Note: the PDK is modified. The flow below ran on IHP SG13G2 with a modified .lib file, in which the cells' delays, pin capacitances and power were randomly rescaled. The results are therefore not those of the original IHP SG13G2. The other PDK files (.lef, .gds, wire RC) are unchanged.

--- config.mk ---
export PLATFORM = ihp-sg13g2
export DESIGN_NAME = hex_display_scanner
export DESIGN_NICKNAME = d
export VERILOG_FILES = /design/src/rtl/hex_display_scanner.sv
export SDC_FILE = /design/constraint.sdc
export NUM_CORES = 1
export LEC_CHECK = 0
export BUFFER_PORTS_ARGS = -buffer_cell sg13g2_buf_2
export CORE_MARGIN = 25
export CORE_UTILIZATION = 30
export CTS_CLUSTER_DIAMETER = 100
export DETAILED_ROUTE_END_ITERATION = 12
export LIB_FILES = /design/modified/sg13g2_stdcell_typ_1p20V_25C.lib
export MAX_ROUTING_LAYER = Metal4
export PLACE_DENSITY = 0.44
export SYNTH_ARGS = -nofsm -noshare
export SYNTH_HDL_FRONTEND = slang
export SYNTH_SLANG_ARGS = --single-unit
--- constraint.sdc ---
create_clock -name external_clk -period 2.7 [get_ports external_clk]
set_clock_uncertainty 0.05 [all_clocks]
set_input_delay 0.675 -clock external_clk [delete_from_list [all_inputs] [get_ports external_clk]]
set_output_delay 0.675 -clock external_clk [all_outputs]
set_load 0.05 [all_outputs]
--- src/rtl/hex_display_scanner.sv ---
`default_nettype none
// ============================================================================
// Module   : hex_display_scanner
// Brief    : Time-multiplexed 8-digit common-anode hex display driver with
//            per-frame snapshot of the input word and leading-zero blanking.
// Revision : 1.0 - initial release
// ============================================================================
module hex_display_scanner #(
    parameter int REFRESH_DIV = 50000
) (
    input  logic        external_clk,
    input  logic        rst,
    input  logic        ena,
    input  logic [31:0] value,
    input  logic        blank_leading,
    output logic [6:0]  seg_n,
    output logic [7:0]  an_n,
    output logic        frame_start
);

    localparam logic [19:0] c_div_last = 20'(REFRESH_DIV - 1);
    localparam logic [6:0]  c_seg_off  = 7'h7F;
    localparam logic [7:0]  c_an_off   = 8'hFF;

    logic [19:0] r_div_cnt;
    logic [2:0]  r_digit_idx;
    logic [31:0] r_shadow;
    logic        r_load_pending;

    logic        w_tick;
    logic        w_load;
    logic [3:0]  w_nibble;
    logic [31:0] w_upper;
    logic        w_blank;
    logic [6:0]  w_font;

    assign w_tick   = ena && (r_div_cnt == c_div_last);
    assign w_load   = ena && (r_load_pending || (w_tick && (r_digit_idx == 3'd7)));
    assign w_nibble = r_shadow[{r_digit_idx, 2'b00} +: 4];
    // Everything from the current digit upward; zero means this digit is a leading zero.
    assign w_upper  = r_shadow >> {r_digit_idx, 2'b00};
    assign w_blank  = blank_leading && (r_digit_idx != 3'd0) && (w_upper == 32'd0);

    always_comb begin
        w_font = c_seg_off;
        case (w_nibble)
            4'h0: w_font = 7'h40;
            4'h1: w_font = 7'h79;
            4'h2: w_font = 7'h24;
            4'h3: w_font = 7'h30;
            4'h4: w_font = 7'h19;
            4'h5: w_font = 7'h12;
            4'h6: w_font = 7'h02;
            4'h7: w_font = 7'h78;
            4'h8: w_font = 7'h00;
            4'h9: w_font = 7'h10;
            4'hA: w_font = 7'h08;
            4'hB: w_font = 7'h03;
            4'hC: w_font = 7'h46;
            4'hD: w_font = 7'h21;
            4'hE: w_font = 7'h06;
            4'hF: w_font = 7'h0E;
            default: w_font = c_seg_off;
        endcase
    end

    always_ff @(posedge external_clk or posedge rst) begin
        if (rst) begin
            r_div_cnt      <= 20'd0;
            r_digit_idx    <= 3'd0;
            r_shadow       <= 32'd0;
            r_load_pending <= 1'b1;
            seg_n          <= c_seg_off;
            an_n           <= c_an_off;
            frame_start    <= 1'b0;
        end else begin
            frame_start <= w_load;
            if (ena) begin
                r_div_cnt <= w_tick ? 20'd0 : r_div_cnt + 20'd1;
                if (w_tick) begin
                    r_digit_idx <= r_digit_idx + 3'd1;
                end
                if (w_load) begin
                    r_shadow       <= value;
                    r_load_pending <= 1'b0;
                end
                seg_n <= w_blank ? c_seg_off : w_font;
                an_n  <= w_blank ? c_an_off  : ~(8'b1 << r_digit_idx);
            end else begin
                seg_n <= c_seg_off;
                an_n  <= c_an_off;
            end
        end
    end

endmodule
`default_nettype wire

--- ihp-sg13g2_excerpts/config.mk ---
# Some lines of ihp-sg13g2/config.mk
# The design's config.mk overrides what is set with ?=.
export DONT_USE_CELLS += \
sg13g2_lgcp_1 \
sg13g2_sighold \
sg13g2_slgcp_1 \
sg13g2_dfrbp_2
export CORE_MARGIN ?= 17.5
export PLACE_DENSITY ?= 0.65
export MIN_ROUTING_LAYER    ?= Metal2
export MAX_ROUTING_LAYER    ?= Metal5
--- ihp-sg13g2_excerpts/tech.lef ---
# Some lines of ihp-sg13g2/lef/sg13g2_tech.lef
LAYER Metal1
  TYPE ROUTING ;
  DIRECTION HORIZONTAL ;
  PITCH 0.42 ;
  WIDTH 0.16 ;
END Metal1
LAYER Metal2
  TYPE ROUTING ;
  DIRECTION VERTICAL ;
  PITCH 0.48 ;
  WIDTH 0.20 ;
END Metal2
LAYER Metal3
  TYPE ROUTING ;
  DIRECTION HORIZONTAL ;
  PITCH 0.42 ;
  WIDTH 0.20 ;
END Metal3
LAYER Metal4
  TYPE ROUTING ;
  DIRECTION VERTICAL ;
  PITCH 0.48 ;
  WIDTH 0.20 ;
END Metal4
LAYER Metal5
  TYPE ROUTING ;
  DIRECTION HORIZONTAL ;
  PITCH 0.42 ;
  WIDTH 0.20 ;
END Metal5
# Some lines of ihp-sg13g2/lef/sg13g2_stdcell.lef
SITE CoreSite
  CLASS CORE ;
  SIZE 0.48 BY 3.78 ;
END CoreSite
--- ihp-sg13g2_excerpts/setRC.tcl ---
# Some lines of ihp-sg13g2/setRC.tcl
# Resistance in kohm and capacitance in pF, per um of wire. Final timing uses extracted values instead.
set_layer_rc -layer Metal2 -resistance 2.53519E-03 -capacitance 1.69121E-04
set_layer_rc -layer Metal3 -resistance 1.54329E-03 -capacitance 1.82832E-04
set_layer_rc -layer Metal4 -resistance 6.31424E-04 -capacitance 1.66454E-04
set_layer_rc -layer Metal5 -resistance 6.84051E-04 -capacitance 8.57431E-05
set_wire_rc -signal -resistance 2.07259E-03 -capacitance 1.73072E-04
set_wire_rc -clock -resistance 2.48603E-03 -capacitance 1.44812E-04
--- ihp-sg13g2_excerpts/modified/cells.lib ---
/* modified .lib: these are not the original PDK's values */
/* An excerpt, not the whole library; the values are the modified ones that the flow read. It holds,
   for a selection of cell families, the type with the most total area after synthesis (run 1). It
   also covers part of the worst setup path after synthesis (run 1). Some of that path's arcs have
   their delay table, with only the index points near the path's slews and loads. Where several
   tables fit an arc's edges, the slowest sets its delay; tables that set no delay on this path are
   left out. Further tables are examples, with their first few index points only. Other cells,
   attributes and tables are omitted. */
/* /design/modified/sg13g2_stdcell_typ_1p20V_25C.lib (modified) */
library (sg13g2_stdcell_typ_1p20V_25C) {
  delay_model : table_lookup;
  capacitive_load_unit (1,pf);
  leakage_power_unit : "1pW";
  time_unit : "1ns";
  voltage_unit : "1V";
  nom_voltage : 1.2;
  power_lut_template (POWER_7x7ds1) {
    variable_1 : input_transition_time;
    variable_2 : total_output_net_capacitance;
  }
  lu_table_template (TIMING_DELAY_7x7ds1) {
    variable_1 : input_net_transition;
    variable_2 : total_output_net_capacitance;
  }
  power_lut_template (passive_POWER_7x1ds1) {
    variable_1 : input_transition_time;
  }
  cell (sg13g2_a21oi_2) {
    area : 14.5152;
    pin (Y) {
      direction : "output";
      function : "!((A1*A2)+B1)";
      timing () {
        related_pin : "A2";
        timing_sense : negative_unate;
        timing_type : combinational;
        cell_rise (TIMING_DELAY_7x7ds1) {
          index_1 ("0.0186, 0.0966");
          index_2 ("0.001, 0.0468");
          values ( \
            "0.0377366, 0.137435", \
            "0.058126, 0.161953" \
          );
        }
      }
    }
    pin (A1) {
      direction : "input";
      capacitance : 0.00575491;
    }
    pin (A2) {
      direction : "input";
      capacitance : 0.00601948;
    }
    pin (B1) {
      direction : "input";
      capacitance : 0.00558371;
    }
  }
  cell (sg13g2_a221oi_1) {
    area : 14.5152;
    cell_leakage_power : 101.028;
    pin (Y) {
      direction : "output";
      function : "!((A1*A2)+(B1*B2)+C1)";
    }
    pin (A1) {
      direction : "input";
      capacitance : 0.00293688;
    }
    pin (A2) {
      direction : "input";
      capacitance : 0.00297245;
    }
    pin (B1) {
      direction : "input";
      capacitance : 0.00289528;
    }
    pin (B2) {
      direction : "input";
      capacitance : 0.00299038;
    }
    pin (C1) {
      direction : "input";
      capacitance : 0.00282734;
    }
  }
  cell (sg13g2_and2_1) {
    area : 9.072;
    cell_leakage_power : 89.4465;
    pin (X) {
      direction : "output";
      function : "(A*B)";
    }
    pin (A) {
      direction : "input";
      capacitance : 0.00216118;
    }
    pin (B) {
      direction : "input";
      capacitance : 0.0021557;
    }
  }
  cell (sg13g2_and4_1) {
    area : 14.5152;
    pin (X) {
      direction : "output";
      function : "(A*B*C*D)";
      timing () {
        related_pin : "D";
        timing_sense : positive_unate;
        timing_type : combinational;
        cell_rise (TIMING_DELAY_7x7ds1) {
          index_1 ("0.0186, 0.0966");
          index_2 ("0.001, 0.0234");
          values ( \
            "0.127099, 0.202489", \
            "0.152533, 0.228272" \
          );
        }
      }
    }
    pin (A) {
      direction : "input";
      capacitance : 0.0020143;
    }
    pin (B) {
      direction : "input";
      capacitance : 0.00212142;
    }
    pin (C) {
      direction : "input";
      capacitance : 0.00211751;
    }
    pin (D) {
      direction : "input";
      capacitance : 0.00212428;
    }
  }
  cell (sg13g2_buf_2) {
    area : 9.072;
    pin (X) {
      direction : "output";
      function : "A";
      timing () {
        related_pin : "A";
        timing_sense : positive_unate;
        timing_type : combinational;
        cell_rise (TIMING_DELAY_7x7ds1) {
          index_1 ("0.0186, 0.0966");
          index_2 ("0.001, 0.0468");
          values ( \
            "0.0297162, 0.0668871", \
            "0.0495595, 0.0873032" \
          );
        }
      }
    }
    pin (A) {
      direction : "input";
      capacitance : 0.00298596;
    }
  }
  cell (sg13g2_buf_8) {
    area : 23.5872;
    cell_leakage_power : 505.664;
    pin (X) {
      direction : "output";
      function : "A";
    }
    pin (A) {
      direction : "input";
      capacitance : 0.00976499;
    }
  }
  cell (sg13g2_dfrbpq_1) {
    area : 48.9888;
    cell_leakage_power : 275.679;
    pin (Q) {
      direction : "output";
      function : "IQ";
      timing () {
        related_pin : "CLK";
        timing_sense : non_unate;
        timing_type : rising_edge;
        cell_rise (TIMING_DELAY_7x7ds1) {
          index_1 ("0.0186, 0.0966");
          index_2 ("0.001, 0.0234");
          values ( \
            "0.148496, 0.210478", \
            "0.184189, 0.246717" \
          );
        }
      }
    }
    pin (CLK) {
      direction : "input";
      capacitance : 0.00254811;
      internal_power () {
        rise_power (passive_POWER_7x1ds1) {
          index_1 ("0.0186, 0.0966, 0.174");
          values ( \
            "0.013698, 0.013219, 0.0132518" \
          );
        }
      }
    }
    pin (D) {
      direction : "input";
      capacitance : 0.00130605;
    }
    pin (RESET_B) {
      direction : "input";
      capacitance : 0.00467973;
    }
    ff (IQ,IQN) {
      clear : "RESET_B'";
      clocked_on : "CLK";
      next_state : "D";
    }
  }
  cell (sg13g2_inv_1) {
    area : 5.4432;
    cell_leakage_power : 54.8128;
    pin (Y) {
      direction : "output";
      function : "!(A)";
      timing () {
        related_pin : "A";
        timing_sense : negative_unate;
        timing_type : combinational;
        cell_rise (TIMING_DELAY_7x7ds1) {
          index_1 ("0.0186, 0.0966, 0.174");
          index_2 ("0.001, 0.0234");
          values ( \
            "0.0189195, 0.0781051", \
            "0.0366467, 0.117189", \
            "0.0455026, 0.148148" \
          );
        }
      }
    }
    pin (A) {
      direction : "input";
      capacitance : 0.00289612;
    }
  }
  cell (sg13g2_mux2_1) {
    area : 18.144;
    cell_leakage_power : 152.73;
    pin (X) {
      direction : "output";
      function : "(!S*A0)+(S*A1)";
      timing () {
        related_pin : "S";
        timing_sense : negative_unate;
        timing_type : combinational;
        when : "(A0 * !A1)";
        cell_fall (TIMING_DELAY_7x7ds1) {
          index_1 ("0.0186, 0.0966");
          index_2 ("0.001, 0.0234, 0.039");
          values ( \
            "0.0831642, 0.12281, 0.144487", \
            "0.103195, 0.142798, 0.164548" \
          );
        }
      }
      internal_power () {
        related_pin : "S";
        rise_power (POWER_7x7ds1) {
          index_1 ("0.0186, 0.0966");
          index_2 ("0.001, 0.0234, 0.039");
          values ( \
            "0.0129798, 0.013524, 0.0135634", \
            "0.0128492, 0.0133658, 0.0134493" \
          );
        }
      }
    }
    pin (A0) {
      direction : "input";
      capacitance : 0.00250249;
    }
    pin (A1) {
      direction : "input";
      capacitance : 0.00259615;
    }
    pin (S) {
      direction : "input";
      capacitance : 0.00454528;
    }
  }
  cell (sg13g2_nand2_1) {
    area : 7.2576;
    cell_leakage_power : 60.9342;
    pin (Y) {
      direction : "output";
      function : "!(A*B)";
    }
    pin (A) {
      direction : "input";
      capacitance : 0.00285707;
    }
    pin (B) {
      direction : "input";
      capacitance : 0.00294834;
    }
  }
  cell (sg13g2_nand4_1) {
    area : 10.8864;
    pin (Y) {
      direction : "output";
      function : "!(A*B*C*D)";
      timing () {
        related_pin : "D";
        timing_sense : negative_unate;
        timing_type : combinational;
        cell_fall (TIMING_DELAY_7x7ds1) {
          index_1 ("0.0186, 0.0966");
          index_2 ("0.001, 0.0234");
          values ( \
            "0.0647059, 0.203494", \
            "0.0848593, 0.226188" \
          );
        }
      }
    }
    pin (A) {
      direction : "input";
      capacitance : 0.00284232;
    }
    pin (B) {
      direction : "input";
      capacitance : 0.00298024;
    }
    pin (C) {
      direction : "input";
      capacitance : 0.00299878;
    }
    pin (D) {
      direction : "input";
      capacitance : 0.00296935;
    }
  }
  cell (sg13g2_nor4_1) {
    area : 10.8864;
    cell_leakage_power : 66.8404;
    pin (Y) {
      direction : "output";
      function : "!(A+B+C+D)";
    }
    pin (A) {
      direction : "input";
      capacitance : 0.00355423;
    }
    pin (B) {
      direction : "input";
      capacitance : 0.00357357;
    }
    pin (C) {
      direction : "input";
      capacitance : 0.00353707;
    }
    pin (D) {
      direction : "input";
      capacitance : 0.00337078;
    }
  }
  cell (sg13g2_nor4_2) {
    area : 21.7728;
    pin (Y) {
      direction : "output";
      function : "!(A+B+C+D)";
      timing () {
        related_pin : "D";
        timing_sense : negative_unate;
        timing_type : combinational;
        cell_rise (TIMING_DELAY_7x7ds1) {
          index_1 ("0.0186, 0.0966");
          index_2 ("0.001, 0.0468, 0.078");
          values ( \
            "0.0354916, 0.193751, 0.299036", \
            "0.0493262, 0.208353, 0.314045" \
          );
        }
      }
    }
    pin (A) {
      direction : "input";
      capacitance : 0.00685307;
    }
    pin (B) {
      direction : "input";
      capacitance : 0.00680342;
    }
    pin (C) {
      direction : "input";
      capacitance : 0.00674975;
    }
    pin (D) {
      direction : "input";
      capacitance : 0.00658542;
    }
  }
  cell (sg13g2_o21ai_1) {
    area : 9.072;
    cell_leakage_power : 65.8528;
    pin (Y) {
      direction : "output";
      function : "!((A1+A2)*B1)";
      timing () {
        related_pin : "A1";
        timing_sense : negative_unate;
        timing_type : combinational;
        cell_rise (TIMING_DELAY_7x7ds1) {
          index_1 ("0.0186, 0.0966, 0.174");
          index_2 ("0.001, 0.0234, 0.039");
          values ( \
            "0.0374312, 0.125231, 0.185351", \
            "0.053395, 0.143378, 0.203656", \
            "0.063775, 0.158908, 0.219407" \
          );
        }
      }
    }
    pin (A1) {
      direction : "input";
      capacitance : 0.00377614;
    }
    pin (A2) {
      direction : "input";
      capacitance : 0.00374147;
    }
    pin (B1) {
      direction : "input";
      capacitance : 0.00359479;
    }
  }
  cell (sg13g2_or4_1) {
    area : 14.5152;
    cell_leakage_power : 116.662;
    pin (X) {
      direction : "output";
      function : "(A+B+C+D)";
      timing () {
        related_pin : "A";
        timing_sense : positive_unate;
        timing_type : combinational;
        cell_rise (TIMING_DELAY_7x7ds1) {
          index_1 ("0.0186, 0.0966, 0.174");
          index_2 ("0.001, 0.0234");
          values ( \
            "0.0425565, 0.0864303", \
            "0.0696969, 0.113474", \
            "0.0884514, 0.133007" \
          );
        }
      }
    }
    pin (A) {
      direction : "input";
      capacitance : 0.00289839;
    }
    pin (B) {
      direction : "input";
      capacitance : 0.00279681;
    }
    pin (C) {
      direction : "input";
      capacitance : 0.00276012;
    }
    pin (D) {
      direction : "input";
      capacitance : 0.00266816;
    }
  }
  cell (sg13g2_xnor2_1) {
    area : 14.5152;
    cell_leakage_power : 101.279;
    pin (Y) {
      direction : "output";
      function : "!(A^B)";
      timing () {
        related_pin : "A";
        timing_sense : non_unate;
        timing_type : combinational;
        cell_rise (TIMING_DELAY_7x7ds1) {
          index_1 ("0.0186, 0.0966");
          index_2 ("0.001, 0.0234, 0.039");
          values ( \
            "0.0375333, 0.128626, 0.190679", \
            "0.0565371, 0.150822, 0.213127" \
          );
        }
      }
      internal_power () {
        related_pin : "B";
        rise_power (POWER_7x7ds1) {
          index_1 ("0.0186, 0.0966");
          index_2 ("0.001, 0.0234");
          values ( \
            "0.00731829, 0.00728787", \
            "0.00700807, 0.00715311" \
          );
        }
      }
    }
    pin (A) {
      direction : "input";
      capacitance : 0.00573423;
    }
    pin (B) {
      direction : "input";
      capacitance : 0.00519008;
    }
  }
}
(results with the modified .lib)
# The excerpt's cells in the synthesized netlist (run 1)
# cell_type n area_um2
set synth_cell_usage {}
lappend synth_cell_usage {dfrbpq_1 72 3527.2}
lappend synth_cell_usage {mux2_1 42 762.0}
lappend synth_cell_usage {xnor2_1 17 246.8}
lappend synth_cell_usage {nor4_1 16 174.2}
lappend synth_cell_usage {buf_8 6 141.5}
lappend synth_cell_usage {inv_1 25 136.1}
lappend synth_cell_usage {nand2_1 13 94.3}
lappend synth_cell_usage {a221oi_1 6 87.1}
lappend synth_cell_usage {nand4_1 5 54.4}
lappend synth_cell_usage {o21ai_1 6 54.4}
lappend synth_cell_usage {or4_1 3 43.5}
lappend synth_cell_usage {and2_1 4 36.3}
lappend synth_cell_usage {nor4_2 1 21.8}
lappend synth_cell_usage {buf_2 2 18.1}
lappend synth_cell_usage {a21oi_2 1 14.5}
lappend synth_cell_usage {and4_1 1 14.5}
lappend synth_cell_usage {{other types (16)} 90 1070.5}
lappend synth_cell_usage {{all cells} 310 6497.3}

# Worst setup path after synthesis (run 1), arc by arc
# OpenSTA, ideal clock, no wires.
dict set report synth_path_start {
  kind {input port to flip-flop}
  port_arrival_ns 0.6750
}
# cell_type arc edge_in_out input_slew_ns fanout load_cap_pF arc_delay_ns
set synth_path_arcs {}
lappend synth_path_arcs {buf_2 {A -> X} {rise -> rise} 0.0000 10 0.0355 0.0529}
lappend synth_path_arcs {nand2_1 {A -> Y} {rise -> fall} 0.0434 3 0.0127 0.0698}
lappend synth_path_arcs {nor4_2 {D -> Y} {fall -> rise} 0.0666 2 0.0052 0.0587}
lappend synth_path_arcs {and4_1 {D -> X} {rise -> rise} 0.0652 1 0.0044 0.1538}
lappend synth_path_arcs {buf_4 {A -> X} {rise -> rise} 0.0407 9 0.0320 0.0573}
lappend synth_path_arcs {nand4_1 {D -> Y} {rise -> fall} 0.0261 1 0.0059 0.0972}
lappend synth_path_arcs {a21oi_2 {A2 -> Y} {fall -> rise} 0.0799 6 0.0435 0.1494}
lappend synth_path_arcs {buf_8 {A -> X} {rise -> rise} 0.1510 10 0.0459 0.0684}
lappend synth_path_arcs {mux2_1 {S -> X} {rise -> fall} 0.0220 1 0.0013 0.0846}
dict set report synth_path_end {
  arrival_time_ns 1.4671
  required_time_ns 2.5386
  slack_ns 1.0715
}

(results with the modified .lib)
==> results of run 1 <==
final cells by class:
cell class	count	area share (%)
timing repair buffer	79	8.581
sequential	72	45.45
inverter	26	1.847
clock buffer	25	10.40
multi-input combinational	198	33.72
worst max-delay path: cells and delay by family:
kind	cells	cell delay [ns]
AOI/OAI and AO/OA	1	0.17
muxes	1	0.12
buffers and inverters	3	0.25
and+or+nand+nor	4	0.43
synth_stat cells:
library cell and instances:
a21o_1 2, mux2_1 42, o21ai_1 6, nor3_1 15, xor2_1 8, nand2b_1 3, nor2b_1 7, xnor2_1 17
mux2_2 3, a22oi_1 1, nand4_1 5, buf_1 5, or4_1 3, buf_8 6, inv_2 1, and3_1 1
nor2_1 18, a21oi_2 1, inv_1 25, and2_1 4, nor4_2 1, mux4_1 7, buf_2 2, nand3_1 9
a21oi_1 5, nor4_1 16, or2_1 4, nand2_1 13, a221oi_1 6, dfrbpq_1 72, and4_1 1, buf_4 1
state kept, by name (all words and copies together) (netlist names):
register / flops
an_n: 8
r_digit_idx: 3
r_shadow: 32
r_div_cnt: 20
r_load_pending: 1
seg_n: 7
frame_start: 1
report_power, final:
part,total (µW),internal [µW],switching [µW]
Sequential,2060,1980,77.9
Clock,1380,993,385
Combinational,275,148,127
Total,3710,3120,590
through the flow:
stage | utilization, % | total power, µW | hold slack (ns) | worst slack (ns) | instances
after floorplan | - | 2255 | 0.1808 | 0.7191 | 310
after global placement | 33.06 | 2345 | 0.1924 | 0.8846 | 375
after detailed placement | 33.06 | 2346 | 0.1928 | 0.8818 | 375
after CTS | 36.90 | 3740 | 0.1955 | 1.033 | 400
after global routing | 36.90 | 3828 | 0.2094 | 0.9384 | 400
final | 36.90 | 3715 | 0.1921 | 1.049 | 400
layer usage:
layer	global-route usage [%]	up-vias	part of all wire, %
Metal1	-	1326	-
Metal2	9.966	1072	50
Metal3	7.739	22	49
Metal4	0	0	0.98
Metal5	-	-	0
path summary, 6_finish.rpt:
kind	end	startpoint
worst max-delay path	r_shadow[17]	ena
worst min-delay path	r_div_cnt[19]	r_div_cnt[19]
worst max register to register	an_n[1]	r_digit_idx[1]
worst min register to register	r_div_cnt[19]	r_div_cnt[19]
max in group asynchronous	seg_n[6]	rst
min in group asynchronous	r_shadow[8]	rst
kinds of logic after synthesis:
logic type	after synthesis
xor gates and xnor gates	25
and+or+nand+nor	100
DFF	72
AOI/OAI and AO/OA	21
muxes	52
buffers and inverters	40
==> impl_metrics.sql, run 1 <==
INSERT INTO impl_metrics (metric_group, metric, value, unit) VALUES
('outcome', 'outcome', 'finished, violations left', ''),
('outcome', 'violations', 'max-fanout violations', ''),
('grt', 'first_global_vias', '2704', ''),
('place', 'port_buffers', '51', ''),
('timing', 'unrepaired_setup_endpoints_after_global_routing', 'no', ''),
('floorplan', 'floorplan.die.height', '197.2', 'µm'),
('synth', 'synth-seq-cells', '72', ''),
('cells_and_area', 'most_common_cell_after_layout_fill_and_taps_aside', 'dfrbpq_1', ''),
('drt', 'wl', '12130', 'µm'),
('critical_path', 'timing.critical_path.fanout_max', '8', ''),
('hold_path', 'min_path_cells', '1', ''),
('synth', 'post_synth_inst_count', '310', ''),
('cts', 'maximum_number_of_buffers_from_clock_root_to_sink', '2', ''),
('synth', 'synth_compound_area_share', '3.658', '%'),
('critical_path', 'nature_of_the_critical_path_startpoint', 'input pin', ''),
('critical_path', 'worstRegToRegCells', '10', ''),
('cts', 'cts_hold_repair.buffers', '0', ''),
('cts', 'cts-buffers-inserted', '17', ''),
('drt', 'post-route-drc-count', '0', ''),
('synth', 'postSynthNetCount', '346', ''),
('timing', 'fanout_violations', '1', ''),
('cts', 'cts.htree.levels', '4', ''),
('synth', 'synth_top_area_share', '54.29', '%'),
('cells_and_area', 'multi_input_comb_area', '2616', 'µm²'),
('drt', 'antenna_left', '0', ''),
('synth', 'synth_area_leader_cell', 'dfrbpq_1', ''),
('cts', 'ctsResizeCount', '0', ''),
('cells_and_area', 'final_cell_mix', '72 x dfrbpq_1, 51 x buf_2, 42 x mux2_1', ''),
('timing', 'slew_viol_final', '0', ''),
('critical_path', 'reg2reg_slack', '1.29', 'ns'),
('critical_path', 'cp-end-kind', 'register', ''),
('critical_path', 'setup.worst_path.class', 'input pin to register', ''),
('pwr', 'power-per-cell-area', '478.7', 'nW/µm²'),
('grt', 'grt_pass1_wl', '18620', 'µm'),
('synth', 'synth.top_cells.by_area', 'dfrbpq_1 54%, mux2_1 12%, mux4_1 4.1%', ''),
('pwr', 'max-vdd-ir-drop', '6823', 'µV'),
('timing', 'max_freq', '0.6057', 'GHz'),
('floorplan', 'core_region_area', '21030', 'µm²'),
('place', 'place_hpwl', '9208', 'µm'),
('floorplan', 'dieWidth', '197.2', 'µm'),
('critical_path', 'crit_top_cell', 'buf_1', ''),
('synth', 'simple_logic_cell_fraction_of_the_synthesized_area', '14.27', '%'),
('critical_path', 'worst_path_max_delay_cell', 'and4_1', ''),
('cts', 'clock_tree.root_cell', 'buf_8', ''),
('timing', 'post-route-min-period', '1.651', 'ns'),
('cells_and_area', 'area.sequential', '3527', 'µm²'),
('cells_and_area', 'antenna_cells_inserted', '0', ''),
('floorplan', 'initial_utilization', '30.90', '%'),
('drt', 'detailroute.via_count', '2420', ''),
('timing', 'setup_viol', '0', ''),
('grt', 'grt_util_all_layers', '6.061', '%'),
('critical_path', 'max_stage_delay', '0.17', 'ns'),
('floorplan', 'placement_rows', '38', ''),
('timing', 'worst-slew-pin-transition', '0.2004', 'ns'),
('hold_path', 'class_of_the_tightest_hold_or_removal_check', 'register to register', ''),
('cts', 'insertion_delay', '0.16', 'ns'),
('synth', 'main_combinational_cell_family_by_area_after_synthesis', 'multiplexers', ''),
('synth', 'synth.mux.area_fraction', '16.76', '%'),
('timing', 'post-route-period-util', '61.15', '%'),
('synth', 'synth.avg_cell_area', '20.96', 'µm²'),
('cts', 'clk_pin_slew', '0.01', 'ns'),
('place', 'placedInstanceArea', '6953', 'µm²'),
('grt', 'gr-total-overflow', '0', ''),
('synth', 'synth_warnings', '1', ''),
('synth', 'ys_seq_area_share', '54.29', '%'),
('floorplan', 'ios', '52', ''),
('synth', 'mapped_cell_area', '6497', 'µm²'),
('drt', 'detailroute.wirelength.metal3', '5943', 'µm'),
('critical_path', 'arrival', '1.64', 'ns'),
('cts', 'tritoncts_clock_tree', 'built', ''),
('cts', 'post-cts-setup-buffer-count', '0', '');
Power figures use the tool's default switching activity.
==> inputs of run 2 (changes only) <==
--- a/config.mk
+++ b/config.mk
@@ -5,6 +5,7 @@
 export SDC_FILE = /design/constraint.sdc
 export NUM_CORES = 1
 export LEC_CHECK = 0
+export ABC_AREA = 1
 export BUFFER_PORTS_ARGS = -buffer_cell sg13g2_buf_2
 export CORE_MARGIN = 25
 export CORE_UTILIZATION = 30
@@ -12,7 +13,7 @@
 export DETAILED_ROUTE_END_ITERATION = 12
 export LIB_FILES = /design/modified/sg13g2_stdcell_typ_1p20V_25C.lib
 export MAX_ROUTING_LAYER = Metal4
-export PLACE_DENSITY = 0.44
+export PLACE_DENSITY = 0.43
 export SYNTH_ARGS = -nofsm -noshare
 export SYNTH_HDL_FRONTEND = slang
 export SYNTH_SLANG_ARGS = --single-unit
==> constraint.sdc (replaced) <==
create_clock -name external_clk -period 1.7 [get_ports external_clk]
set_clock_uncertainty 0.05 [all_clocks]
set_input_delay 0.425 -clock external_clk [delete_from_list [all_inputs] [get_ports external_clk]]
set_output_delay 0.425 -clock external_clk [all_outputs]
set_load 0.05 [all_outputs]
(results with the modified .lib)
==> impl_metrics.sql, run 2 <==
INSERT INTO impl_metrics (metric_group, metric, value, unit) VALUES
('timing', 'slew_viol_final', '0', ''),
('critical_path', 'setup.worst_path.class', 'register to register', ''),
('floorplan', 'initial_utilization', '30.96', '%'),
('synth', 'mapped_cell_area', '6900', 'µm²'),
('place', 'pre_cts_setup_slack', '0.2921', 'ns'),
('critical_path', 'crit_family', 'simple AND/OR/NAND/NOR gates', ''),
('pwr', 'p_comb_share', '7.6', '%'),
('critical_path', 'worst_path_max_delay_cell', 'dfrbpq_1', ''),
('critical_path', 'arrival', '1.24', 'ns'),
('critical_path', 'cp-end-kind', 'register', ''),
('floorplan', 'design.die.area', '40670', 'µm²'),
('critical_path', 'max_stage_delay', '0.26', 'ns'),
('pwr', 'netSwitchingFraction', '16.44', '%'),
('place', 'numPlacedInstances', '553', ''),
('grt', 'antenna_violations_before_repair', '0', ''),
('synth', 'synth_warnings', '1', ''),
('synth', 'synth.top_cells.by_area', 'dfrbpq_1 51%, nor2_1 17%, nor3_1 9.6%', ''),
('cells_and_area', 'antenna_cells_inserted', '0', ''),
('drt', 'antenna_left', '0', ''),
('drt', 'via_per_inst', '5.542', ''),
('grt', 'grt_pass1_wl', '21540', 'µm'),
('synth', 'synth_area_leader_cell', 'dfrbpq_1', ''),
('synth', 'synth_top_area_share', '51.12', '%'),
('cells_and_area', 'largest_register', 'r_shadow', ''),
('drt', 'drt-initial-drc-count', '109', ''),
('synth', 'synth.avg_cell_area', '14.20', 'µm²'),
('place', 'place_hpwl', '10790', 'µm'),
('floorplan', 'dieWidth', '201.7', 'µm'),
('floorplan', 'core_region_area', '22290', 'µm²'),
('cts', 'cts-buffers-inserted', '17', ''),
('critical_path', 'worst-path-buf-inv', '3', ''),
('hold_path', 'worst_min_delay_path_endpoint', 'r_div_cnt[4]', ''),
('hold_path', 'class_of_the_tightest_hold_or_removal_check', 'register to register', ''),
('grt', 'largest_net_degree_at_the_start_of_global_routing', '17', ''),
('synth', 'synth_top_cells_by_count', '165 x nor2_1, 73 x nor3_1, 72 x dfrbpq_1, 47 x inv_1, 31 x nand2_1', ''),
('pwr', 'internal_power', '4893', 'µW'),
('floorplan', 'floorplan.die.height', '201.7', 'µm'),
('critical_path', 'cp_cell_sequence', 'inv_2 > buf_1 > nor2_1 > nor3_1 > nor3_1 > nor2_2 > nor3_2 > nand2_1 > o21ai_1 > buf_1 > nor3_1', ''),
('timing', 'post-route-period-util', '73.40', '%'),
('cts', 'clk_pin_slew', '0.01', 'ns'),
('pwr', 'max-vdd-ir-drop', '14430', 'µV'),
('cells_and_area', 'synthToLayoutAreaGrowth', '19.51', '%'),
('critical_path', 'crit_top_cell', 'nor3_1', ''),
('cts', 'insertion_delay', '0.16', 'ns'),
('critical_path', 'worstRegToRegCells', '11', ''),
('critical_path', 'worst_r2r_endpoint', 'an_n[2]', ''),
('timing', 'slew_headroom', '91.46', '%'),
('critical_path', 'critPathRequiredTime', '1.69', 'ns'),
('grt', 'grt_util_all_layers', '6.425', '%'),
('critical_path', 'reg2reg_slack', '0.45', 'ns'),
('synth', 'synth_flop_cell', 'dfrbpq_1', ''),
('cts', 'clock_tree.root_cell', 'buf_8', ''),
('timing', 'setup_viol', '0', ''),
('floorplan', 'ios', '52', ''),
('timing', 'timing.setup.tns', '0', 'ns'),
('timing', 'worst-slew-pin-transition', '0.2141', 'ns'),
('cells_and_area', 'drive_above_1_share', '15.40', '%'),
('timing', 'fanout_violations', '1', ''),
('drt', 'detailroute.via_count', '3203', ''),
('cells_and_area', 'most_common_cell_after_layout_fill_and_taps_aside', 'nor2_1', ''),
('place', 'place.gp.congestion', '0.6136', ''),
('timing', 'post-route-min-period', '1.248', 'ns'),
('pwr', 'power_spent_charging_and_discharging_nets', '962.5', 'µW'),
('synth', 'yosysMostFrequentCell', 'nor2_1', ''),
('synth', 'ys_types', '26', ''),
('synth', 'post_synth_inst_count', '486', ''),
('grt', 'first_global_vias', '3449', ''),
('timing', 'final_critical_path_setup_slack', '0.4522', 'ns'),
('synth', 'synth-seq-cells', '72', ''),
('cts', 'cts_hold_repair.buffers', '0', ''),
('hold_path', 'holdCritStartpoint', 'r_div_cnt[4]', ''),
('drt', 'post-route-drc-count', '0', ''),
('cells_and_area', 'largest_register_ff_count', '32', ''),
('cells_and_area', 'reg_top3', 'r_shadow x32, r_div_cnt x20, an_n x8', ''),
('timing', 'final_hold_viol_count', '0', ''),
('cts', 'clkSinkCount', '72', ''),
('cts', 'post-cts-setup-buffer-count', '0', ''),
('cells_and_area', 'layout.cells.non_filler', '578', ''),
('critical_path', 'worst_r2r_startpoint', 'r_digit_idx[0]', ''),
('critical_path', 'timing.critical_path.fanout_max', '8', ''),
('hold_path', 'min_path_cells', '2', ''),
('drt', 'dr.pass1.iters', '4', ''),
('cells_and_area', 'fin_nets', '608', ''),
('run', 'max-cap-violations', '0', ''),
('pwr', 'power.clock.fraction', '37.2', '%'),
('critical_path', 'nature_of_the_critical_path_startpoint', 'register', ''),
('pwr', 'cellLeakagePower', '0.5311', 'µW'),
('drt', 'wl', '13480', 'µm'),
('synth', 'ys_seq_area_share', '51.12', '%'),
('pwr', 'pwr-share-seq', '55.2', '%'),
('cells_and_area', 'postLayoutCoreUtil', '37.00', '%'),
('cells_and_area', 'final_cell_mix', '165 x nor2_1, 73 x nor3_1, 72 x dfrbpq_1', ''),
('synth', 'postSynthNetCount', '522', ''),
('timing', 'unrepaired_setup_endpoints_after_global_routing', 'no', ''),
('outcome', 'outcome', 'finished, violations left', ''),
('outcome', 'violations', 'max-fanout violations', ''),
('drt', 'avgRoutedWirePerCell', '23.32', 'µm'),
('floorplan', 'tap_cells', '0', ''),
('cts', 'maximum_number_of_buffers_from_clock_root_to_sink', '2', ''),
('timing', 'max_freq', '0.8014', 'GHz'),
('cts', 'tritoncts_clock_tree', 'built', ''),
('cts', 'ctsResizeCount', '0', ''),
('grt', 'gr-total-overflow', '0', ''),
('place', 'port_buffers', '51', ''),
('floorplan', 'placement_rows', '39', ''),
('cts', 'cts.htree.levels', '4', ''),
('pwr', 'power-per-cell-area', '710.1', 'nW/µm²');
run 2: layer usage:
layer	vias to the layer above	wire, µm	GRT usage (%)
Metal1	1766	-	-
Metal2	1416	6560	10.29
Metal3	21	6815	8.433
Metal4	0	103	0
Metal5	-	0	-
run 2: power groups by stage:
| stage | logic, µW | registers [µW] | clock network, µW |
|---|---|---|---|
| final | 443 | 3230 | 2180 |
| after global routing | 499 | 3250 | 2290 |
| after CTS | 449 | 3240 | 2220 |
| after detailed placement | 446 | 3250 | 0 |
| after global placement | 443 | 3250 | 0 |
| after floorplan | 328 | 3210 | 0 |
run 2: layout make-up:
cell class | instances | area [µm²]
clock buffers | 25 | 807.4
multi-input cells | 343 | 2898
fillers | 1453 | 14040
flip-flops and latches | 72 | 3527
inverters | 53 | 304.8
repair buffers | 85 | 709.4
run 2: worst max-delay path by stage:
| stage | startpoint | to | slack [ns] | cells past startpoint |
|---|---|---|---|---|
| after detailed placement | ena | r_shadow[18] | 0.29 | 11 |
| final | r_digit_idx[0] | an_n[2] | 0.45 | 11 |
| after global placement | ena | r_shadow[29] | 0.33 | 11 |
| after CTS | r_digit_idx[0] | an_n[2] | 0.43 | 11 |
| after floorplan | rst | an_n[0] | 0.51 | 1 |
| after global routing | r_digit_idx[0] | an_n[2] | 0.28 | 11 |
run 2: kinds of logic after synthesis:
logic type / count (synthesis) / synth area share [%]
xor gates and xnor gates: 12 / 2.524
and+or+nand+nor: 309 / 36.50
buffers and inverters: 71 / 6.889
DFF: 72 / 51.12
AOI/OAI and AO/OA: 22 / 2.971
run 2: per-stage QoR:
stage | hold slack [ns] | cell area [µm²] | total power (µW)
after CTS | 0.1905 | 8246 | 5905
after global placement | 0.1854 | 7439 | 3689
after global routing | 0.2033 | 8246 | 6042
after detailed placement | 0.1867 | 7439 | 3694
final | 0.1884 | 8246 | 5856
after floorplan | 0.1740 | 6902 | 3542
run 2: tightest hold or removal path, cell delays in order (launching register included):
cell	delay [ns]
dfrbpq_1	0.16
o21ai_1	0.02
o21ai_1	0.02
